===== src/rtl/uart_fifo_pkg.sv =====
// Shared UART FIFO constants.
//   DEF_D_BIT  - default data word width
//   DEF_W      - default address width (depth = 2**DEF_W)
//   DEF_AE_LVL - default almost_empty threshold in words
//   def_af_lvl - default almost_full threshold for a given address width
package uart_fifo_pkg;

   localparam int unsigned DEF_D_BIT  = 8;
   localparam int unsigned DEF_W      = 4;
   localparam int unsigned DEF_AE_LVL = 2;

   // Two words short of full, so a producer has slack to stop.
   function automatic int unsigned def_af_lvl(input int unsigned w);
      return (2 ** w) - 2;
   endfunction

endpackage


===== src/rtl/fifo_ctrl.sv =====
// FIFO pointer, occupancy and status-flag control.
//   clk, rst       - clock, synchronous active-high reset
//   clr            - synchronous flush; wr/rd are ignored in that cycle
//   wr, rd         - push / pop requests
//   w_addr, r_addr - write / read pointers into storage
//   count          - words stored, 0..2**W
//   empty, full, almost_empty, almost_full - flags decoded from count
//   overflow       - sticky: push attempted while full (without a pop)
//   underflow      - sticky: pop attempted while empty
module fifo_ctrl
   import uart_fifo_pkg::*;
#(
   parameter int unsigned W      = DEF_W,
   parameter int unsigned AF_LVL = def_af_lvl(W),
   parameter int unsigned AE_LVL = DEF_AE_LVL
) (
   input  logic         clk,
   input  logic         rst,
   input  logic         clr,
   input  logic         wr,
   input  logic         rd,
   output logic [W-1:0] w_addr,
   output logic [W-1:0] r_addr,
   output logic [W:0]   count,
   output logic         empty,
   output logic         full,
   output logic         almost_empty,
   output logic         almost_full,
   output logic         overflow,
   output logic         underflow
);

   localparam int unsigned DEPTH = 2 ** W;

   logic [W-1:0] wptr_q, wptr_d;
   logic [W-1:0] rptr_q, rptr_d;
   logic [W:0]   count_q, count_d;
   logic         ovf_q, ovf_d;
   logic         udf_q, udf_d;
   logic         do_push, do_pop;

   // Flags come straight from the registered count.
   assign empty        = (count_q == '0);
   assign full         = (32'(count_q) == DEPTH);
   assign almost_empty = (32'(count_q) <= AE_LVL);
   assign almost_full  = (32'(count_q) >= AF_LVL);

   // A push while full is legal only when paired with a pop, which frees the slot.
   assign do_push = wr & (~full | rd);
   assign do_pop  = rd & ~empty;

   always_comb begin
      wptr_d  = wptr_q;
      rptr_d  = rptr_q;
      count_d = count_q;
      ovf_d   = ovf_q;
      udf_d   = udf_q;
      if (clr) begin
         wptr_d  = '0;
         rptr_d  = '0;
         count_d = '0;
         ovf_d   = 1'b0;
         udf_d   = 1'b0;
      end else begin
         if (do_push) wptr_d = wptr_q + W'(1);
         if (do_pop)  rptr_d = rptr_q + W'(1);
         case ({do_push, do_pop})
            2'b10:   count_d = count_q + (W+1)'(1);
            2'b01:   count_d = count_q - (W+1)'(1);
            default: count_d = count_q;
         endcase
         if (wr && full && !rd) ovf_d = 1'b1;
         if (rd && empty)       udf_d = 1'b1;
      end
   end

   always_ff @(posedge clk) begin
      if (rst) begin
         wptr_q  <= '0;
         rptr_q  <= '0;
         count_q <= '0;
         ovf_q   <= 1'b0;
         udf_q   <= 1'b0;
      end else begin
         wptr_q  <= wptr_d;
         rptr_q  <= rptr_d;
         count_q <= count_d;
         ovf_q   <= ovf_d;
         udf_q   <= udf_d;
      end
   end

   assign w_addr    = wptr_q;
   assign r_addr    = rptr_q;
   assign count     = count_q;
   assign overflow  = ovf_q;
   assign underflow = udf_q;

endmodule


===== src/rtl/register_file.sv =====
// Register-file storage for the UART FIFO: one synchronous write port,
// one asynchronous read port. Contents are not reset.
//   clk    - clock
//   rst    - synchronous reset; only blocks writes, storage is not cleared
//   wr_en  - write strobe
//   w_addr - write address
//   r_addr - read address
//   w_data - write data
//   r_data - data at r_addr (combinational)
module register_file
   import uart_fifo_pkg::*;
#(
   parameter int unsigned D_BIT = DEF_D_BIT,
   parameter int unsigned W     = DEF_W
) (
   input  logic             clk,
   input  logic             rst,
   input  logic             wr_en,
   input  logic [W-1:0]     w_addr,
   input  logic [W-1:0]     r_addr,
   input  logic [D_BIT-1:0] w_data,
   output logic [D_BIT-1:0] r_data
);

   logic [D_BIT-1:0] mem_q [2**W];

   always_ff @(posedge clk) begin
      if (wr_en && !rst) begin
         mem_q[w_addr] <= w_data;
      end
   end

   assign r_data = mem_q[r_addr];

endmodule


===== src/rtl/uart_fifo.sv =====
// Show-ahead synchronous FIFO for the UART data path.
//   clk, rst       - clock, synchronous active-high reset (highest priority)
//   clr            - synchronous flush
//   wr, w_data     - push request and data
//   rd             - pop request
//   r_data         - head word, valid only while empty=0
//   empty, full, almost_empty, almost_full - occupancy flags
//   count          - words stored, 0..2**W
//   overflow, underflow - sticky error flags, cleared by rst or clr
module uart_fifo
   import uart_fifo_pkg::*;
#(
   parameter int unsigned D_BIT  = DEF_D_BIT,
   parameter int unsigned W      = DEF_W,
   parameter int unsigned AF_LVL = def_af_lvl(W),
   parameter int unsigned AE_LVL = DEF_AE_LVL
) (
   input  logic             clk,
   input  logic             rst,
   input  logic             clr,
   input  logic             wr,
   input  logic [D_BIT-1:0] w_data,
   input  logic             rd,
   output logic [D_BIT-1:0] r_data,
   output logic             empty,
   output logic             full,
   output logic             almost_empty,
   output logic             almost_full,
   output logic [W:0]       count,
   output logic             overflow,
   output logic             underflow
);

   logic [W-1:0] w_addr;
   logic [W-1:0] r_addr;
   logic         wr_en;

   // Same acceptance rule as the controller's push, so storage and pointers agree.
   assign wr_en = wr & (~full | rd) & ~clr & ~rst;

   register_file #(
      .D_BIT (D_BIT),
      .W     (W)
   ) u_regs (
      .clk    (clk),
      .rst    (rst),
      .wr_en  (wr_en),
      .w_addr (w_addr),
      .r_addr (r_addr),
      .w_data (w_data),
      .r_data (r_data)
   );

   fifo_ctrl #(
      .W      (W),
      .AF_LVL (AF_LVL),
      .AE_LVL (AE_LVL)
   ) u_ctrl (
      .clk          (clk),
      .rst          (rst),
      .clr          (clr),
      .wr           (wr),
      .rd           (rd),
      .w_addr       (w_addr),
      .r_addr       (r_addr),
      .count        (count),
      .empty        (empty),
      .full         (full),
      .almost_empty (almost_empty),
      .almost_full  (almost_full),
      .overflow     (overflow),
      .underflow    (underflow)
   );

endmodule


===== config.mk =====
export PLATFORM = ihp-sg13g2
export DESIGN_NAME = uart_fifo
export DESIGN_NICKNAME = d
export VERILOG_FILES = /design/src/rtl/uart_fifo_pkg.sv /design/src/rtl/fifo_ctrl.sv /design/src/rtl/register_file.sv /design/src/rtl/uart_fifo.sv
export SDC_FILE = /design/constraint.sdc
export NUM_CORES = 1
export LEC_CHECK = 0
export BUFFER_PORTS_ARGS = -buffer_cell sg13g2_buf_2
export CORE_ASPECT_RATIO = 0.75
export CORE_UTILIZATION = 65
export CTS_CLUSTER_DIAMETER = 80
export DETAILED_ROUTE_END_ITERATION = 8
export PLACE_DENSITY_LB_ADDON = 0.05
export RECOVER_POWER = 100
export SYNTH_ARGS = -nofsm -noshare
export SYNTH_HDL_FRONTEND = slang
export SYNTH_HIERARCHICAL = 1
export SYNTH_SLANG_ARGS = --single-unit

===== constraint.sdc =====
create_clock -name clk -period 2.4 [get_ports clk]
set_input_delay 0.24 -clock clk [delete_from_list [all_inputs] [get_ports clk]]
set_output_delay 0.24 -clock clk [all_outputs]
set_load 0.01 [all_outputs]

Word-level counts from Yosys, hierarchy flattened:

Memory sizes are Yosys's and may differ from the RTL's. A register that Yosys moved wholly into a read port is not among the register bits.
Cells that the tools add are included.

* RAM bits: 128
* bits in registers: 15
* memories: 1
* logic and storage cells: 38
* output and inout port bits: 19

Memories
* u_regs.mem_q: depth 16, bits a word 8, read ports 1, clocked after memory_dff 1, wr ports 1, line register_file.sv:25 `logic [D_BIT-1:0] mem_q [2**W];`

* eq/ne operators: 3
* muxes and demuxes: 5
* add/subtract/negate cells: 4
* order comparisons: 2
* reductions and logical operators: 9
* bitwise gates (word level): 9

Operators by type and width (number)
* case mux 5 bit (2 select lines): 1
* adder 4 x 1 -> 4 bit, second input constant: 2
* 2-to-1 mux 4 bit: 2
* adder 5 x 1 -> 5 bit, second input constant: 1
* equality test 5 bit, second input constant: 1
* greater-or-equal comparator 5 x 4 -> 1 bit, second input constant: 1
* less-or-equal comparator 5 x 2 -> 1 bit, second input constant: 1
* zero test 5 bit: 1
* subtractor 5 x 1 -> 5 bit, second input constant: 1
* AND 1 bit: 4
* logical AND 1 bit: 4
* NOT 1 bit: 4
* equality test 2 x 1 -> 1 bit, second input constant: 1
* equality test 2 bit, second input constant: 1
* zero test 1 bit: 2
* 2-to-1 mux 1 bit: 2
* nonzero test 2 bit: 1
* OR reduction 2 bit: 1
* OR 1 bit: 1

Longest topological paths before layout:

* word-level depth: 9
* mapped depth: 10
* mapped depth without buffers: 7

Cells and area by module:

Netlist, hierarchy kept.

Modules (own cells, without submodules)
* register_file: cells an instance 387, area each 11096.3 µm², times used 1, sequential area each 6270.6 µm²
* fifo_ctrl: cells an instance 100, area each 1598.4 µm², times used 1, sequential area each 734.8 µm²
* uart_fifo: cells an instance 3, area each 38.1 µm², times used 1, sequential area each 0.0 µm²

Least setup slack after synthesis:

Ideal clock, no wire load.

* path kind: reg-to-reg
* start: register u_ctrl.count_q[2], in the netlist u_ctrl/count[2]
* end: memory u_regs/mem_q[1][0] (netlist name)
* library setup time: 122 ps
* data required time: 2278 ps
* data arrival time: 1368 ps
* slack: 910 ps
* cell stages (with the launch flop): 11
* cells stage by stage: dfrbpq_1 -> buf_8 -> or4_1 -> nor2_1 -> nor2b_1 -> nor4_2 -> nand2b_1 -> buf_4 -> or4_1 -> buf_4 -> mux2_1

* cells in the longest elaborated chain, start to end: 9

RTL lines
* start: declaration: line fifo_ctrl.sv:37 `logic [W:0] count_q, count_d;`
* start signal: assignment: line fifo_ctrl.sv:87 `count_q <= count_d;`
* equality test 5 bit: line fifo_ctrl.sv:44 `assign full = (32'(count_q) == DEPTH);`
* named net full: line uart_fifo.sv:26 `output logic full,`
* NOT 1 bit: line uart_fifo.sv:39 `assign wr_en = wr & (~full | rd) & ~clr & ~rst;`
* OR 1 bit: line uart_fifo.sv:39
* AND 1 bit (3 in series): line uart_fifo.sv:39
* named net wr_en: line uart_fifo.sv:36 `logic wr_en;`
* logical AND 1 bit: line register_file.sv:28 `if (wr_en && !rst) begin`
* 2-to-1 mux 1 bit: line register_file.sv:28
* 2-to-1 mux 1 bit (not written as such): line register_file.sv:29 `mem_q[w_addr] <= w_data;`
* end: declaration: line register_file.sv:25

The timed path passes the listed nets, and every way through them passes these cells.

Worst setup path after layout:

* start: register u_ctrl.count_q[1], in the netlist u_ctrl/count[1]
* end: memory u_regs/mem_q[6][1] (netlist name)

* cells in the longest elaborated chain, start to end: 9

RTL lines (line)
* equality test 5 bit: fifo_ctrl.sv:44
* NOT 1 bit: uart_fifo.sv:39
* OR 1 bit: uart_fifo.sv:39
* AND 1 bit (3 in series): uart_fifo.sv:39
* named net wr_en: uart_fifo.sv:36
* logical AND 1 bit: register_file.sv:28
* 2-to-1 mux 1 bit: register_file.sv:28
* 2-to-1 mux 1 bit (not written as such): register_file.sv:29

The timed path passes the listed nets, and every way through them passes these cells.

==> impl_metrics.yaml <==
final_layout:
  drive_gt1_share_pct: 10.2
  regArea_mm2: 0.00701
  nets: 723
  multi_input_area_mm2: 0.00490
  utilization_pct: 80.2
  area_growth_pct: 19.0
  antenna_cells: 0
  num-fill-cells: 660
placed_design:
  place.gp.congestion: 0.478
  hpwlAfterDp_mm: 15.0
  dpl_worst_slack_ns: 0.415
  portBuffers: 31
clock_tree:
  cts_tree: "done"
  clock_sinks: 143
  numCtsBuffers: 49
  clockRootBuffer: "buf_8"
  postCtsResizedCells: 0
  path_clk_slew_ns: 0.02
  clkLatencyLatePin_ns: 0.37
  cts_max_path_buffers: 3
  post-cts-setup-buffers: 0
  holdBufCountCts: 0
  htreeDepth: 5
grt:
  track_usage_pct: 9.67
  grt_util_metal4_pct: 0
  grt_max_degree: 17
  grt_busiest_layer: "Metal2"
  antenna_found_initial: 0
  grt_pass1_vias: 4705
  grt_pass1_wl_mm: 33.3
  use_metal2_pct: 24.7
  grt_util_metal3_pct: 15.2
  gr-total-overflow: 0
detailed_routing:
  drtPass1Iterations: 4
  drc: 0
  vias_per_cell: 5.96
  wl_mm: 21.1
  drtIter0Drc: 209
  ant_nets: 0
  wire_per_inst_um: 29.2
  vias: 4310
floorplan:
  fp.dieW_um: 197
  row_count: 31
  initial_utilization_pct: 67.4
  dieArea_mm2: 0.0307
  coreArea_mm2: 0.0189
  io_pins: 32
  taps: 0
  die_h_um: 156
timing:
  whs_ns: 0.0915
  worst_slack_ns: 0.340
  worstMarginPinSlew_ns: 0.555
  fmax_mhz: 486
  final_max_slew_viol_count: 0
  finalSetupTns_ns: 0
  hold_viol_final: 0
  skew_ns: 0.00603
  min_period_ns: 2.06
  setup_violations: 0
  relSlewSlack_pct: 77.9
  rsz0062_at_grt: "false"
  post-route-period-util_pct: 85.8
  drv_fanout: 1
synth:
  syn_area_mm2: 0.0127
  synth.area.top_cells: "dfrbpq_1 (55%), mux2_1 (19%), mux4_1 (9.6%)"
  synthCells: 490
  syn_area_per_cell_um2: 26.0
  synth_warnings: 5
  synth_top_area_share_pct: 55.0
  yosys.cell_types.count: 36
  yosysTopAreaCell: "dfrbpq_1"
  ys.flop_type: "dfrbpq_1"
  ys_ff_latch: 143
  ys_seq_area_share_pct: 55.0
setup_path:
  slowest_stage: "nor3_1"
  worst_setup_path_start_kind: "flop"
  crit_fanout: 8
  crit_top_cell: "buf_1"
  crit_required_ns: 2.65
  crit_arrival_ns: 2.31
  end_kind: "flop"
  slowest_delay_ns: 0.34
  crit_type: "reg2reg"
  crit_chain: "or4_1 -> nor2_1 -> nor2b_1 -> nor4_1 -> nand3b_1 -> buf_1 -> nor3_1 -> buf_1 -> mux2_1"
pwr:
  pwr_density_cell_mw_per_mm2: 426
  ir_drop_v: 0.00404
  power_leakage_nw: 347
status:
  outcome: "finished, violations left"
  violations: "max-fanout violations"
job:
  maxCapViolCount: 0
worst_hold_path:
  worst_hold_path_type: "in2reg"
## routing by layer
| metal | wire, um | up-vias |
|---|---|---|
| Metal1 | - | 2261 |
| Metal2 | 11300 | 1969 |
| Metal3 | 9440 | 80 |
| Metal4 | 440 | 0 |
| Metal5 | 0 | - |
## layout by cell type (no fill, tap or decap), types with 2 or more instances in the layout
cell type / instances
nor3_2: 5
or4_1: 3
xnor2_1: 4
a22oi_1: 17
nand2_1: 14
o21ai_1: 6
nor2b_1: 7
nand4_1: 2
nand3_1: 3
mux4_1: 32
buf_1: 64
inv_1: 17
tiehi: 143
nor2_1: 13
nand2b_1: 3
dfrbpq_1: 143
nand3b_1: 3
buf_8: 33
buf_2: 13
nor3_1: 6
nor4_2: 2
a21oi_1: 15
buf_16: 16
and3_1: 2
and2_1: 4
or2_1: 4
or3_1: 5
nor4_1: 7
mux2_1: 130
## Yosys cell counts (7+ instances only)
cell      count
buf_2         9
buf_1        20
nor2_1       12
a21oi_1      15
buf_8        13
buf_4         7
dfrbpq_1    143
nor2b_1       7
mux2_1      130
mux4_1       32
nor3_2        8
nor4_2        9
a22oi_1      17
nand2_1      14
## worst max-delay path: cells and delay by family, from the launching register on
family / cells / cell delay, ns
buffers and inverters: 2 / 0.51
DFF: 1 / 0.24
muxes: 1 / 0.22
and+or+nand+nor: 6 / 0.97
## power breakdown
part / switching, mW / internal (mW) / total [mW]
sequential: 0.0299 / 3.33 / 3.36
combinational: 0.126 / 0.114 / 0.240
clock: 0.865 / 1.99 / 2.86
total: 1.02 / 5.43 / 6.45
## sequential cells by signal (all words and copies together) (netlist names)
register          count
u_regs/mem_q        128
u_ctrl/count          5
u_ctrl/r_addr         4
u_ctrl/w_addr         4
u_ctrl/overflow       1
u_ctrl/underflow      1
## path summary, 6_finish.rpt
| kind | to | cells past startpoint | slack, ns | from |
|---|---|---|---|---|
| worst min-delay path | u_regs/mem_q[13][6]$_DFFE_PP_ | 2 | 0.09 | w_data[6] |
| worst max register to register | u_regs/mem_q[6][1]$_DFFE_PP_ | 9 | 0.34 | u_ctrl/count[1]$_SDFFE_PP0P_ |
| worst max-delay path | u_regs/mem_q[6][1]$_DFFE_PP_ | 9 | 0.34 | u_ctrl/count[1]$_SDFFE_PP0P_ |
| worst min register to register | u_ctrl/underflow$_SDFFE_PP0P_ | 2 | 0.28 | u_ctrl/underflow$_SDFFE_PP0P_ |
## per-stage QoR
stage	total power, mW	instances	instance area, um2
6_report	6.45	723	15200
5_1_grt	6.62	723	15200
3_3_place_gp	3.62	659	13700
4_1_cts	6.47	723	15300
3_5_place_dp	3.62	659	13700
2_1_floorplan	3.54	631	13800
## cell families (layout without fill, tap and decap cells)
logic type,count (synthesis),count (layout),synth area share (%)
muxes,162,162,28.1
buffers and inverters,54,146,5.57
DFF,143,143,55.0
other,2,143,0.114
xor gates and xnor gates,5,5,0.570
AOI/OAI and AO/OA,39,39,3.06
and+or+nand+nor,85,85,7.57
## area by class of cell
type | count | share of cell area, %
sequential | 143 | 46.2
multi-input combinational | 291 | 32.3
clock buffer | 49 | 9.92
tie | 143 | 6.85
timing repair buffer | 78 | 3.94
clock inverter | 15 | 0.539
inverter | 4 | 0.192
Note: power is estimated with default switching activity, not from simulation.
